File: config.mk
export PLATFORM = ihp-sg13g2
export DESIGN_NAME = sfu_lut_port_arbiter
export DESIGN_NICKNAME = d
export VERILOG_FILES = /design/src/rtl/sfu_lut_pkg.sv /design/src/rtl/sfu_rr_pick2.sv /design/src/rtl/sfu_lut_port_arbiter.sv
export SDC_FILE = /design/constraint.sdc
export NUM_CORES = 1
export LEC_CHECK = 0
export ABC_CLOCK_PERIOD_IN_PS = 3400
export BUFFER_PORTS_ARGS = -buffer_cell sg13g2_buf_2
export CAP_MARGIN = 10
export CORE_MARGIN = 20
export CORE_UTILIZATION = 50
export DETAILED_ROUTE_END_ITERATION = 6
export PLACE_DENSITY = 0.84
export SYNTH_ARGS = -nofsm -noshare
export SYNTH_HDL_FRONTEND = slang
export SYNTH_SLANG_ARGS = --single-unit
File: constraint.sdc
create_clock -name clk -period 3.4 [get_ports clk]
set_clock_uncertainty 0.2 [all_clocks]
set_input_delay 0.17 -clock clk [delete_from_list [all_inputs] [get_ports clk]]
set_output_delay 0.17 -clock clk [all_outputs]
set_load 0.05 [all_outputs]
File: src/rtl/sfu_lut_pkg.sv
// Shared types and constants for the SFU lookup-ROM port arbiters.
// The lane tag is sized for the widest supported lane count, so any N_REQ from 2 to 8 fits.
package sfu_lut_pkg;

  localparam int LUT_ADDR_WIDTH = 5;
  localparam int LUT_DATA_WIDTH = 20;
  localparam int LUT_LATENCY    = 1;
  localparam int SFU_MAX_REQ    = 8;

  typedef logic [$clog2(SFU_MAX_REQ)-1:0] lane_idx_t;

  typedef struct packed {
    logic      vld;
    lane_idx_t tag;
  } inflight_t;

endpackage

File: src/rtl/sfu_rr_pick2.sv
// Combinational round-robin picker that selects up to two winners, starting the scan at i_rr_ptr.
// The first winner goes to port A; the second, later in scan order, goes to port B.
module sfu_rr_pick2
  import sfu_lut_pkg::*;
#(
  parameter int N_REQ = 4
) (
  input  logic [N_REQ-1:0] i_req,
  input  lane_idx_t        i_rr_ptr,
  output logic [N_REQ-1:0] o_gnt_a,
  output logic [N_REQ-1:0] o_gnt_b,
  output logic             o_vld_a,
  output logic             o_vld_b
);

  // Pick the lowest requester at or above ptr; if there is none, wrap around to the lowest requester.
  function automatic logic [N_REQ-1:0] pick_first(input logic [N_REQ-1:0] req,
                                                  input lane_idx_t        ptr);
    logic [N_REQ-1:0] hi;
    logic [N_REQ-1:0] src;
    logic             found;
    pick_first = '0;
    found      = 1'b0;
    for (int j = 0; j < N_REQ; j++) begin
      hi[j] = req[j] && (j >= int'(ptr));
    end
    src = (|hi) ? hi : req;
    for (int j = 0; j < N_REQ; j++) begin
      if (src[j] && !found) begin
        pick_first[j] = 1'b1;
        found         = 1'b1;
      end
    end
  endfunction

  logic [N_REQ-1:0] w_gnt_a;
  logic [N_REQ-1:0] w_gnt_b;

  // Removing winner A and scanning again from the same pointer yields the next lane in rotation order.
  assign w_gnt_a = pick_first(i_req, i_rr_ptr);
  assign w_gnt_b = pick_first(i_req & ~w_gnt_a, i_rr_ptr);

  assign o_gnt_a = w_gnt_a;
  assign o_gnt_b = w_gnt_b;
  assign o_vld_a = |w_gnt_a;
  assign o_vld_b = |w_gnt_b;

endmodule

File: src/rtl/sfu_lut_port_arbiter.sv
// Shares the two read ports of the SFU exp lookup ROM between N_REQ lanes.
// Grants are combinational; each response returns to its lane two cycles after the grant.
module sfu_lut_port_arbiter
  import sfu_lut_pkg::*;
#(
  parameter int N_REQ      = 4,
  parameter int ADDR_WIDTH = LUT_ADDR_WIDTH,
  parameter int DATA_WIDTH = LUT_DATA_WIDTH
) (
  input  logic                        clk,
  input  logic                        rst_n,
  input  logic [N_REQ-1:0]            req_valid,
  input  logic [N_REQ*ADDR_WIDTH-1:0] req_addr,
  output logic [N_REQ-1:0]            req_ready,
  output logic [N_REQ-1:0]            rsp_valid,
  output logic [N_REQ*DATA_WIDTH-1:0] rsp_data,
  output logic [ADDR_WIDTH-1:0]       lut_addr_a,
  output logic [ADDR_WIDTH-1:0]       lut_addr_b,
  output logic                        lut_we_a,
  output logic                        lut_we_b,
  input  logic [DATA_WIDTH-1:0]       lut_q_a,
  input  logic [DATA_WIDTH-1:0]       lut_q_b
);

  lane_idx_t                   r_rr_ptr;
  inflight_t                   r_stage_a;
  inflight_t                   r_stage_b;
  logic [N_REQ-1:0]            r_rsp_valid;
  logic [N_REQ*DATA_WIDTH-1:0] r_rsp_data;

  logic [N_REQ-1:0]            w_req;
  logic [N_REQ-1:0]            w_gnt_a;
  logic [N_REQ-1:0]            w_gnt_b;
  logic                        w_vld_a;
  logic                        w_vld_b;
  lane_idx_t                   w_idx_a;
  lane_idx_t                   w_idx_b;
  lane_idx_t                   w_last;
  lane_idx_t                   w_ptr_next;
  logic [ADDR_WIDTH-1:0]       w_addr_a;
  logic [ADDR_WIDTH-1:0]       w_addr_b;
  logic [N_REQ-1:0]            w_rsp_valid_next;
  logic [N_REQ*DATA_WIDTH-1:0] w_rsp_data_next;

  // Masking requests during reset suppresses every grant and idles both ports.
  assign w_req = rst_n ? req_valid : '0;

  sfu_rr_pick2 #(
    .N_REQ (N_REQ)
  ) u_pick (
    .i_req    (w_req),
    .i_rr_ptr (r_rr_ptr),
    .o_gnt_a  (w_gnt_a),
    .o_gnt_b  (w_gnt_b),
    .o_vld_a  (w_vld_a),
    .o_vld_b  (w_vld_b)
  );

  always_comb begin
    w_idx_a  = '0;
    w_idx_b  = '0;
    w_addr_a = '0;
    w_addr_b = '0;
    for (int i = 0; i < N_REQ; i++) begin
      if (w_gnt_a[i]) begin
        w_idx_a  = lane_idx_t'(i);
        w_addr_a = req_addr[i*ADDR_WIDTH +: ADDR_WIDTH];
      end
      if (w_gnt_b[i]) begin
        w_idx_b  = lane_idx_t'(i);
        w_addr_b = req_addr[i*ADDR_WIDTH +: ADDR_WIDTH];
      end
    end
  end

  // Port B is granted only when port A is also granted, so B, if valid, is the last lane granted.
  assign w_last = w_vld_b ? w_idx_b : w_idx_a;

  always_comb begin
    w_ptr_next = r_rr_ptr;
    if (w_vld_a) begin
      w_ptr_next = (w_last == lane_idx_t'(N_REQ - 1)) ? '0 : w_last + lane_idx_t'(1);
    end
  end

  always_comb begin
    w_rsp_valid_next = '0;
    w_rsp_data_next  = r_rsp_data;
    for (int i = 0; i < N_REQ; i++) begin
      if (r_stage_a.vld && r_stage_a.tag == lane_idx_t'(i)) begin
        w_rsp_valid_next[i]                       = 1'b1;
        w_rsp_data_next[i*DATA_WIDTH +: DATA_WIDTH] = lut_q_a;
      end
      if (r_stage_b.vld && r_stage_b.tag == lane_idx_t'(i)) begin
        w_rsp_valid_next[i]                       = 1'b1;
        w_rsp_data_next[i*DATA_WIDTH +: DATA_WIDTH] = lut_q_b;
      end
    end
  end

  always_ff @(posedge clk) begin
    if (!rst_n) begin
      r_rr_ptr    <= '0;
      r_stage_a   <= '0;
      r_stage_b   <= '0;
      r_rsp_valid <= '0;
      r_rsp_data  <= '0;
    end else begin
      r_rr_ptr    <= w_ptr_next;
      r_stage_a   <= '{vld: w_vld_a, tag: w_idx_a};
      r_stage_b   <= '{vld: w_vld_b, tag: w_idx_b};
      r_rsp_valid <= w_rsp_valid_next;
      r_rsp_data  <= w_rsp_data_next;
    end
  end

  assign req_ready  = w_gnt_a | w_gnt_b;
  assign lut_addr_a = w_addr_a;
  assign lut_addr_b = w_addr_b;
  assign lut_we_a   = 1'b0;
  assign lut_we_b   = 1'b0;
  assign rsp_valid  = r_rsp_valid;
  assign rsp_data   = r_rsp_data;

endmodule

* Word level (Yosys, flattened, before mapping)
Index checks and enable logic that the tools add are counted.
Word-level totals: input bits 66, flip-flop bits (word level) 95
Cells by class: magnitude comparators 4, bitwise operators 3, add/sub/neg operators 1, multiplexer cells 47, equal/unequal tests 7, reductions and logical operators 38
Operators with widths (count):
- 2-to-1 mux 20 bit | 8
- 2-to-1 mux 5 bit | 8
- logical AND 1 bit | 22
- 2-to-1 mux 1 bit | 22
- 2-to-1 mux 3 bit | 6
- OR reduction 4 bit | 4
- equality test 3 x 2 -> 1 bit (second input constant) | 5
- 2-to-1 mux 4 bit | 3
- nonzero test 2 bit | 4
- equality test 3 x 1 -> 1 bit (second input constant) | 2
- >= comparator 1 x 3 -> 1 bit (first input constant) | 2
- >= comparator 2 x 3 -> 1 bit (first input constant) | 2
- zero test 1 bit | 6
- zero test 3 bit | 2
- bitwise AND 4 bit | 1
- NOT 4 bit | 1
- OR 4 bit | 1
- adder 3 x 1 -> 3 bit (second input constant) | 1

* Logic depth before layout (Yosys ltp)
Gate-level depths: netlist of the first run.
depth in word-level cells 33, gate-level depth with buffers 8

* By module
A second synthesis of the first run with hierarchy kept.
Unflattened totals: cells, all modules 613, area, all modules 9749.2 µm²
Modules (own cells, without submodules):
- sfu_lut_port_arbiter | times used 1, cells an instance 554, area an instance 9166.8 µm²
- sfu_rr_pick2 | times used 1, cells an instance 59, area an instance 582.3 µm²

* Least setup slack after synthesis of the first run
Ideal clock, no wire load.
path type register to output, start point reg r_rr_ptr[0], end point out lut_addr_b[0], setup slack 1.764 ns, arrival time 1.266 ns, path buffers 3, data required time 3.030 ns, cell stages (with the launch flop) 8, cell sequence dfrbpq_1 buf_16 buf_2 o21ai_1 a221oi_1 buf_4 nand2b_1 nand4_1
Between the ends: cells in the longest elaborated chain, start to end 30, elaborated cells between the ends (all ways) 46, classes of those cells order compare (4); mux (18); bitwise (2); reduce/logical (22)
RTL lines:
- from (decl) | RTL line sfu_lut_port_arbiter.sv:25 | lane_idx_t r_rr_ptr;
- from (signal assigned) | RTL line sfu_lut_port_arbiter.sv:109 | r_rr_ptr <= w_ptr_next;
- >= comparator 2 x 3 -> 1 bit or >= comparator 1 x 3 -> 1 bit (tied branches) | RTL line sfu_rr_pick2.sv:25 | hi[j] = req[j] && (j >= int'(ptr));
- logical AND 1 bit | RTL line sfu_rr_pick2.sv:25
- OR reduction 4 bit | RTL line sfu_rr_pick2.sv:27 | src = (|hi) ? hi : req;
- 2-to-1 mux 4 bit | RTL line sfu_rr_pick2.sv:27
- 2-to-1 mux 1 bit | RTL line sfu_rr_pick2.sv:29 | if (src[j] && !found) begin
- zero test 1 bit | RTL line sfu_rr_pick2.sv:29
- logical AND 1 bit | RTL line sfu_rr_pick2.sv:29
- 2-to-1 mux 1 bit | RTL line sfu_rr_pick2.sv:29
- (+14 left out)
- 2-to-1 mux 1 bit | RTL line sfu_rr_pick2.sv:29
- zero test 1 bit | RTL line sfu_rr_pick2.sv:29
- logical AND 1 bit | RTL line sfu_rr_pick2.sv:29
- 2-to-1 mux 1 bit | RTL line sfu_rr_pick2.sv:29
- zero test 1 bit | RTL line sfu_rr_pick2.sv:29
- logical AND 1 bit | RTL line sfu_rr_pick2.sv:29
- 2-to-1 mux 1 bit | RTL line sfu_rr_pick2.sv:29
- 2-to-1 mux 5 bit (*) | RTL line sfu_lut_port_arbiter.sv:69 | if (w_gnt_b[i]) begin
- to (decl) | RTL line sfu_lut_port_arbiter.sv:18 | output logic [ADDR_WIDTH-1:0] lut_addr_b,
Mark *: on every way between the ends. The rest lies on a longest branch, timed or not.

* Worst setup path after layout of the first run
start point reg r_stage_a[1] (netlist name), end point reg r_rsp_data[39], in the netlist rsp_data[39]
Between the ends: cells in the longest elaborated chain, start to end 3
RTL lines:
- from (decl) | RTL line sfu_lut_port_arbiter.sv:26 | inflight_t r_stage_a;
- from (signal assigned) | RTL line sfu_lut_port_arbiter.sv:110 | r_stage_a <= '{vld: w_vld_a, tag: w_idx_a};
- equality test 3 x 1 -> 1 bit | RTL line sfu_lut_port_arbiter.sv:90 | if (r_stage_a.vld && r_stage_a.tag == lane_idx_t'(i)) begin
- logical AND 1 bit | RTL line sfu_lut_port_arbiter.sv:90
- nonzero test 2 bit (no source line)
- to (signal assigned) | RTL line sfu_lut_port_arbiter.sv:113 | r_rsp_data <= w_rsp_data_next;
- to (decl) | RTL line sfu_lut_port_arbiter.sv:29 | logic [N_REQ*DATA_WIDTH-1:0] r_rsp_data;
No other way between the ends. A chain may end at the register's enable or synchronous reset.

==> flow_metrics.env, run 1 <==
export IMPL_wirelength_mm=27.83
export IMPL_p_sw_mw=0.7550
export IMPL_synth_compound_area_share_pct=10.46
export IMPL_ioPinCount=166
export IMPL_critPathLaunchType="flip-flop"
export IMPL_cts_tree="built"
export IMPL_status="finished with violations"
export IMPL_worstMarginPinSlew_ns=0.4650
export IMPL_p_int_mw=2.542
export IMPL_clk_path_buf_depth=2
export IMPL_grt_first_pass_wirelength_mm=41.61
export IMPL_grt_use_total_pct=10.78
export IMPL_htreeDepth=4
export IMPL_slew_headroom_pct=81.45
export IMPL_maxCapViolations=0
export IMPL_metal4_length_mm=2.368
export IMPL_via_count=6062
export IMPL_final_cell_mix="buf_2 (163), nor2_1 (94), dfrbpq_1 (92), tiehi (92), o21ai_1 (82)"
export IMPL_peakVddDrop_uv=9477
export IMPL_wl_per_cell_um=27.26
export IMPL_p_per_area_nw_per_um2=234.2
export IMPL_clk_latency_ns=0.29
export IMPL_syn_avg_cell_area_um2=15.31
export IMPL_ys_ff_latch=92
export IMPL_route_detailed_drc=0
export IMPL_clk_pin_slew_worst_paths_ns=0.03
export IMPL_hold_buffers=56
export IMPL_synth_comb_area_leader="simple AND/OR/NAND/NOR gates"
export IMPL_final_common_cell="buf_2"
export IMPL_start_util_pct=52.02
export IMPL_hpwlAfterDp_mm=20.16
export IMPL_worstSetupPathType="reg2reg"
export IMPL_seqPwrFrac_pct=48.8
export IMPL_final_max_slew_viol_count=0
export IMPL_synth_area_um2=10550
export IMPL_reg2reg_from="r_stage_a[1]"
export IMPL_hp_class="in2reg"
export IMPL_n_antenna_cell=0
export IMPL_synth_distinct_cells=35
export IMPL_p_leak_nw=502.2
export IMPL_cp_arrival_ns=2.24
export IMPL_drv_fanout=1
export IMPL_layout_setup_ws_ns=1.134
export IMPL_startpoint="r_stage_a[1]"
export IMPL_min_delay_start="req_valid[0]"
export IMPL_coreArea_um2=20270
export IMPL_p_sw_share_pct=22.90
export IMPL_wl_metal3_mm=11.65
export IMPL_synth_area_mux_share_pct=10.49
export IMPL_drive_gt1_share_pct=18.41
export IMPL_finalCriticalPeriod_ns=2.266
export IMPL_viasPerCell=5.937
export IMPL_overflow=0
export IMPL_antenna_found_initial=0
export IMPL_firstDrtPassIters=5
export IMPL_grt_max_degree=17
export IMPL_initialDrtViolationCount=354
export IMPL_portBuffers=163
export IMPL_yosysSeqAreaShare_pct=42.73
export IMPL_die_w_um=185.2
export IMPL_nFillCells=909
export IMPL_finalHoldViolCount=0
export IMPL_violations="fanout limit"
export IMPL_cts_resized=0
export IMPL_setup_viol=0
export IMPL_fin_tns_setup_ns=0
export IMPL_final_nets=1085
export IMPL_grt_setup_unrepaired="no"
export IMPL_numCtsBuffers=17
export IMPL_area_growth_syn_to_layout_pct=33.51
export IMPL_end_kind="flip-flop"
export IMPL_die_h_um=185.2
export IMPL_postCtsSetupBuffers=0
export IMPL_crit_required_ns=3.37
export IMPL_synth_xor_area_share_pct=0.2753
export IMPL_cts_root_buf="buf_8"
export IMPL_nWellTaps=0
export IMPL_wl_metal2_mm=13.78
export IMPL_ys_warn_count=1
export IMPL_preCtsSetupSlack_ns=1.570
export IMPL_max_clock_freq_ghz=0.4414
export IMPL_synthSimpleGateAreaFrac_pct=27.63
export IMPL_die_area_um2=34310
export IMPL_timing_final_crit_share_pct=66.63
export IMPL_drtAntennaViolNets=0
export IMPL_grt_pass1_vias=5938
export IMPL_power_frac_clock_pct=31.3
export IMPL_pwr_share_comb_pct=19.9
export IMPL_fp_row_count=37
export IMPL_netlist_instances=689
export IMPL_routabilityCongestion=0.5851
export IMPL_crit_fanout=8
export IMPL_clock_sinks=92
==> logic make-up (layout without fill, tap and decap cells) <==
family | after synthesis | after routing
multiplexers | 61 | 61
flip-flops | 92 | 92
buffers and inverters | 80 | 320
AND/OR/NAND/NOR | 339 | 339
XOR/XNOR | 2 | 2
other | 2 | 94
AO/OA/AOI/OAI | 113 | 113
==> through the flow <==
stage / total power [mW] / hold WS (ns) / instance area (µm²) / cells / util [%]
after floorplan: 2.057 / 0.09290 / 11210 / 781 / -
after global placement: 2.202 / 0.1756 / 12400 / 944 / 61.14
after detailed placement: 2.215 / 0.1782 / 12400 / 944 / 61.14
after CTS: 3.293 / 0.03823 / 14080 / 1021 / 69.46
after global routing: 3.401 / 0.07235 / 14080 / 1021 / 69.46
final: 3.298 / 0.04446 / 14080 / 1021 / 69.46
==> final cells by class <==
class	count	area [µm²]	share of cell area [%]
sequential	92	4507	32.01
tie	94	682.2	4.845
clock buffer	17	749.3	5.321
inverter	11	74.39	0.5283
timing repair buffer	288	2894	20.55
clock inverter	4	21.77	0.1546
multi-input combinational	515	5153	36.59
==> power by group through the flow <==
| stage | Sequential, mW | Clock [mW] | Combinational (mW) |
|---|---|---|---|
| after floorplan | 1.73 | 0 | 0.324 |
| after global placement | 1.62 | 0 | 0.587 |
| after detailed placement | 1.62 | 0 | 0.596 |
| after CTS | 1.61 | 1.04 | 0.644 |
| after global routing | 1.61 | 1.09 | 0.700 |
| final | 1.61 | 1.03 | 0.657 |
==> flip-flops by register name, indices dropped and copies added, names as in the netlist <==
signal and cells:
rsp_data 80, rsp_valid 4, r_stage_a 3, r_stage_b 3, r_rr_ptr 2
==> critical path, cell delays in order (launching register included) <==
cell and delay (ns):
dfrbpq_1 0.20, inv_1 0.08, nand3_1 0.40, buf_1 0.28
buf_1 0.23, mux2_1 0.18, nor2b_1 0.05, nor3_1 0.11
dlygate4sd3_1 0.42
==> path summary, 6_finish.rpt <==
path | end | slack, ns | cells past startpoint
setup / recovery | rsp_data[39] | 1.13 | 8
hold / removal | r_rr_ptr[1] | 0.04 | 5
setup reg to reg | rsp_data[39] | 1.13 | 8
hold reg to reg | r_stage_a[0] | 0.19 | 2
==> metal layers <==
metal   GRT usage (%)  up-vias  share of wire (%)
Metal5              0        -               0.11
Metal1              -     2979                  -
Metal4          1.149        6                8.5
Metal2          28.03     2758                 50
Metal3          15.53      319                 42
==> cell usage after synthesis (all sizes together) <==
cell / count / area [µm²]
inv: 11 / 74.39
nor4: 2 / 21.77
a21o: 3 / 38.10
nand3: 48 / 435.5
tiehi: 1 / 7.258
xor2: 1 / 14.52
nand4: 6 / 65.32
xnor2: 1 / 14.52
nand2: 54 / 395.5
a21oi: 9 / 81.65
nor2b: 25 / 226.8
and2: 5 / 45.36
or2: 4 / 36.29
and3: 1 / 12.70
mux2: 61 / 1107
or3: 1 / 12.70
nor2: 94 / 682.2
dfrbpq: 92 / 4507
nand2b: 54 / 495.3
buf: 69 / 798.3
nand3b: 13 / 165.1
a22oi: 10 / 108.5
a221oi: 9 / 130.6
tielo: 1 / 7.258
o21ai: 82 / 743.9
nor3: 32 / 319.3
No activity file was read; power rests on OpenSTA's default activity.
==> inputs of run 2 (changes only) <==
--- a/config.mk
+++ b/config.mk
@@ -5,7 +5,7 @@
 export SDC_FILE = /design/constraint.sdc
 export NUM_CORES = 1
 export LEC_CHECK = 0
-export ABC_CLOCK_PERIOD_IN_PS = 3400
+export ABC_CLOCK_PERIOD_IN_PS = 2100
 export BUFFER_PORTS_ARGS = -buffer_cell sg13g2_buf_2
 export CAP_MARGIN = 10
 export CORE_MARGIN = 20
==> constraint.sdc (replaced) <==
create_clock -name clk -period 2.1 [get_ports clk]
set_clock_uncertainty 0.2 [all_clocks]
set_input_delay 0.105 -clock clk [delete_from_list [all_inputs] [get_ports clk]]
set_output_delay 0.105 -clock clk [all_outputs]
set_load 0.05 [all_outputs]
==> flow_metrics.env, run 2 (synthesis gave the netlist of run 1 again) <==
export IMPL_antenna_found_initial=0
export IMPL_drive_gt1_share_pct=18.94
export IMPL_p_per_area_nw_per_um2=378.6
export IMPL_start_util_pct=52.02
export IMPL_grt_max_degree=17
export IMPL_finalHoldViolCount=0
export IMPL_ioPinCount=166
export IMPL_final_common_cell="buf_2"
export IMPL_hold_depth=4
export IMPL_maxCapViolations=0
export IMPL_setup_viol=0
export IMPL_wl_metal2_mm=14.63
export IMPL_drv_fanout=1
export IMPL_final_cell_mix="buf_2 (171), nor2_1 (94), dfrbpq_1 (92), tiehi (92), o21ai_1 (82)"
export IMPL_fp_row_count=37
export IMPL_min_delay_start="req_valid[2]"
export IMPL_viasPerCell=6.073
export IMPL_grt_setup_unrepaired="no"
export IMPL_timing_final_crit_share_pct=94.63
export IMPL_wirelength_mm=28.82
export IMPL_metal4_length_mm=2.343
export IMPL_cts_tree="built"
export IMPL_largest_register_ff_count=80
export IMPL_power_mw=5.399
export IMPL_initialDrtViolationCount=457
export IMPL_overflow=0
export IMPL_portBuffers=163
export IMPL_hpwlAfterDp_mm=20.25
export IMPL_numCtsBuffers=17
export IMPL_max_clock_freq_ghz=0.5032
export IMPL_clk_pin_slew_worst_paths_ns=0.03
export IMPL_violations="fanout limit"
export IMPL_worstSetupPathType="reg2out"
export IMPL_coreArea_um2=20270
export IMPL_critPathLaunchType="flip-flop"
export IMPL_status="finished with violations"
export IMPL_p_leak_nw=502.7
export IMPL_grt_use_total_pct=10.90
export IMPL_nWellTaps=0
export IMPL_die_area_um2=34310
export IMPL_finalCriticalPeriod_ns=1.987
export IMPL_final_max_slew_viol_count=0
export IMPL_end_kind="primary output"
export IMPL_final_nets=1099
export IMPL_area_growth_syn_to_layout_pct=35.21
export IMPL_htreeDepth=4
export IMPL_wl_per_cell_um=27.85
export IMPL_crit_required_ns=1.79
export IMPL_crit_fanout=8
export IMPL_clock_sinks=92
export IMPL_grt_first_pass_wirelength_mm=41.95
export IMPL_grt_pass1_vias=5798
export IMPL_firstDrtPassIters=4
export IMPL_routabilityCongestion=0.5856
export IMPL_fin_tns_setup_ns=0
export IMPL_wl_metal3_mm=11.81
export IMPL_cp_arrival_ns=1.68
export IMPL_die_w_um=185.2
export IMPL_drtAntennaViolNets=0
export IMPL_slew_headroom_pct=82.52
export IMPL_route_detailed_drc=0
export IMPL_hp_class="in2reg"
export IMPL_clk_path_buf_depth=2
export IMPL_startpoint="r_rr_ptr[1]"
export IMPL_r2r_cells=7
export IMPL_peakVddDrop_uv=5779
export IMPL_worstMarginPinSlew_ns=0.4384
export IMPL_via_count=6286
export IMPL_reg2reg_from="r_stage_a[1]"
export IMPL_cts_resized=0
export IMPL_clk_latency_ns=0.30
export IMPL_cts_root_buf="buf_8"
export IMPL_die_h_um=185.2
export IMPL_n_antenna_cell=0
[run 2: cell types whose count changed in the layout (fill, tap and decap cells not counted)]
cell           previous run  this run
dlygate4sd3_1            56        63
buf_1                    69        68
buf_2                   163       171
[run 2: area by class of cell]
class	instances	area, µm²
sequential	92	4507
clock inverter	4	21.77
clock buffer	17	749.3
fill	875	6013
multi-input combinational	515	5153
timing repair buffer	302	3074
inverter	11	74.39
tie	94	682.2
[run 2: per-layer routing]
metal | GRT usage, % | share of wire (%)
Metal4 | 0.4755 | 8.1
Metal3 | 15.48 | 41
Metal2 | 29.30 | 51
Metal5 | 0 | 0.12
[run 2: path summary, 6_finish.rpt]
check | to | slack (ns)
worst max-delay path | lut_addr_a[2] | 0.11
worst min-delay path | r_rr_ptr[0] | 0.02
worst max register to register | rsp_data[35] | 0.16
worst min register to register | r_rr_ptr[0] | 0.18
[run 2: per-stage QoR]
stage	hold WS [ns]	utilization, %	setup slack [ns]	instance area [µm²]	instances
floorplan	0.02790	-	0.5287	11210	781
global placement	0.1202	61.26	0.4687	12420	946
detailed placement	0.1231	61.26	0.3967	12420	946
CTS	0.01719	70.14	0.06037	14220	1030
global route	0.03296	70.34	0.01001	14260	1035
finish	0.01545	70.34	0.1129	14260	1035
[run 2: power by group]
| part | total, mW | switching (mW) | internal, mW |
|---|---|---|---|
| Combinational | 1.09 | 0.649 | 0.436 |
| Sequential | 2.61 | 0.0570 | 2.55 |
| Clock | 1.71 | 0.561 | 1.15 |
| Total | 5.40 | 1.27 | 4.13 |
[run 2: timing repair]
action | 4_1_cts | 5_1_grt
setup buffers | 0 | 5
hold buffers | 63 | 0
endpoints found under the setup margin | 0 | 5
endpoints found under the hold margin | 85 | 0
[run 2: worst max-delay path, stage by stage, from the launching register on]
cell,delay [ns]
dfrbpq_1,0.32
buf_1,0.21
nand2b_1,0.09
a221oi_1,0.40
a22oi_1,0.13
nand3_1,0.08
buf_2,0.16
==> inputs of run 3 (changes only) <==
--- a/config.mk
+++ b/config.mk
@@ -8,9 +8,11 @@
 export ABC_CLOCK_PERIOD_IN_PS = 2100
 export BUFFER_PORTS_ARGS = -buffer_cell sg13g2_buf_2
 export CAP_MARGIN = 10
+export CORE_ASPECT_RATIO = 0.7
 export CORE_MARGIN = 20
 export CORE_UTILIZATION = 50
 export DETAILED_ROUTE_END_ITERATION = 6
+export MAX_ROUTING_LAYER = Metal4
 export PLACE_DENSITY = 0.84
 export SYNTH_ARGS = -nofsm -noshare
 export SYNTH_HDL_FRONTEND = slang
==> flow_metrics.env, run 3 (synthesis gave the netlist of run 1 again) <==
export IMPL_wl_per_cell_um=29.34
export IMPL_seqPwrFrac_pct=48.2
export IMPL_start_util_pct=51.94
export IMPL_hpwlAfterDp_mm=20.65
export IMPL_slowest_delay_ns=0.34
export IMPL_startpoint="req_valid[1]"
export IMPL_status="finished with violations"
export IMPL_via_count=6288
export IMPL_largest_register_ff_count=80
export IMPL_layout_setup_ws_ns=0.09776
export IMPL_preCtsSetupSlack_ns=0.4576
export IMPL_final_common_cell="buf_2"
export IMPL_finalCriticalPeriod_ns=2.002
export IMPL_fp_row_count=31
export IMPL_htreeDepth=4
export IMPL_overflow=0
export IMPL_grt_pass1_vias=6154
export IMPL_grt_use_total_pct=15.93
export IMPL_slew_headroom_pct=83.07
export IMPL_ioPinCount=166
export IMPL_portBuffers=163
export IMPL_end_kind="primary output"
export IMPL_finalHoldViolCount=0
export IMPL_clk_latency_ns=0.29
export IMPL_firstDrtPassIters=4
export IMPL_timing_final_crit_share_pct=95.34
export IMPL_final_cells=1038
export IMPL_p_int_mw=4.133
export IMPL_viasPerCell=6.058
export IMPL_final_cell_mix="buf_2 (172), nor2_1 (94), dfrbpq_1 (92), tiehi (92), o21ai_1 (82)"
export IMPL_path_cells="dlygate4sd3_1 > buf_2 > buf_1 > or2_1 > a21o_1 > nand4_1 > nand3_1 > nand4_1 > buf_2"
export IMPL_initialDrtViolationCount=450
export IMPL_wl_metal3_mm=13.36
export IMPL_die_w_um=213.6
export IMPL_clock_sinks=92
export IMPL_critPathTopFamily="buffers and inverters"
export IMPL_grt_first_pass_wirelength_mm=44.74
export IMPL_min_delay_start="req_valid[2]"
export IMPL_max_clock_freq_ghz=0.4994
export IMPL_routabilityCongestion=0.7407
export IMPL_power_frac_clock_pct=31.6
export IMPL_worstMarginPinSlew_ns=0.4246
export IMPL_worstSetupPathType="in2out"
export IMPL_hp_class="in2reg"
export IMPL_post_route_util_pct=70.44
export IMPL_cts_tree="built"
export IMPL_final_max_slew_viol_count=0
export IMPL_clk_path_buf_depth=2
export IMPL_n_antenna_cell=0
export IMPL_drv_fanout=1
export IMPL_drive_gt1_share_pct=18.98
export IMPL_setup_viol=0
export IMPL_violations="fanout limit"
export IMPL_maxCapViolations=0
export IMPL_grt_max_degree=17
export IMPL_coreArea_um2=20310
export IMPL_die_area_um2=34500
export IMPL_metal4_length_mm=2.350
export IMPL_cp_num_buf_inv=4
export IMPL_numCtsBuffers=17
export IMPL_reg2reg_from="r_stage_a[1]"
export IMPL_p_sw_share_pct=23.64
export IMPL_power_mw=5.413
export IMPL_die_h_um=161.5
export IMPL_area_growth_syn_to_layout_pct=35.61
export IMPL_cts_root_buf="buf_8"
export IMPL_peakVddDrop_uv=6229
export IMPL_final_nets=1102
export IMPL_cpMaxStageDelayCell="dlygate4sd3_1"
export IMPL_nWellTaps=0
export IMPL_place_area_um2=12440
export IMPL_pwr_share_comb_pct=20.3
export IMPL_crit_fanout=8
export IMPL_p_sw_mw=1.280
export IMPL_wirelength_mm=30.45
export IMPL_cp_arrival_ns=1.70
export IMPL_fin_area_um2=14300
export IMPL_drtAntennaViolNets=0
export IMPL_p_leak_nw=498.2
export IMPL_crit_required_ns=1.79
export IMPL_holdWs_ns=0.1007
export IMPL_wl_metal2_mm=14.74
export IMPL_fin_tns_setup_ns=0
export IMPL_antenna_found_initial=0
export IMPL_route_detailed_drc=0
export IMPL_p_per_area_nw_per_um2=378.5
export IMPL_clk_pin_slew_worst_paths_ns=0.03
export IMPL_critPathLaunchType="primary input"
export IMPL_dpl_cell_count=949
export IMPL_grt_setup_unrepaired="no"
## run 3: changes by cell type in the layout (fill, tap and decap cells not counted)
cell / before / now
dlygate4sd3_1: 63 / 65
buf_2: 171 / 172
## run 3: worst paths after layout
kind              slack, ns             to  cells past startpoint
setup reg to reg       0.13   rsp_data[38]                      7
setup / recovery        0.1  lut_addr_b[1]                      9
hold reg to reg        0.21   rsp_data[64]                      4
hold / removal         0.10   r_stage_a[3]                      4
## run 3: layout make-up
type,count,area [µm²]
Sequential cell,92,4507
Tie cell,94,682.2
Timing Repair Buffer,305,3115
Clock inverter,4,21.77
Fill cell,894,6002
Inverter,11,74.39
Clock buffer,17,749.3
Multi-Input combinational cell,515,5153
## run 3: power groups by stage
| stage | clock network (mW) | logic, mW | registers (mW) |
|---|---|---|---|
| floorplan | 0 | 0.524 | 2.81 |
| global placement | 0 | 0.957 | 2.62 |
| detailed placement | 0 | 0.967 | 2.62 |
| CTS | 1.70 | 1.06 | 2.60 |
| global route | 1.78 | 1.16 | 2.62 |
| finish | 1.71 | 1.10 | 2.61 |
## run 3: what timing repair did
action / 4_1_cts / 5_1_grt
hold buffers: 65 / 0
endpoints found under the setup margin: 0 / 10
gates resized for setup: 0 / 2
setup buffers: 0 / 3
hold endpoints to repair: 85 / 0
## run 3: metal layers
| layer | global-route usage (%) | vias up | share of wire (%) |
|---|---|---|---|
| Metal1 | - | 3007 | - |
| Metal2 | 28.85 | 2927 | 48 |
| Metal3 | 17.40 | 354 | 44 |
| Metal4 | 1.112 | 0 | 7.7 |
| Metal5 | - | - | 0 |
## run 3: tightest hold or removal path, stage by stage
cell and delay (ns):
buf_2 0.09, buf_1 0.14, nand2_1 0.11, nand3_1 0.09
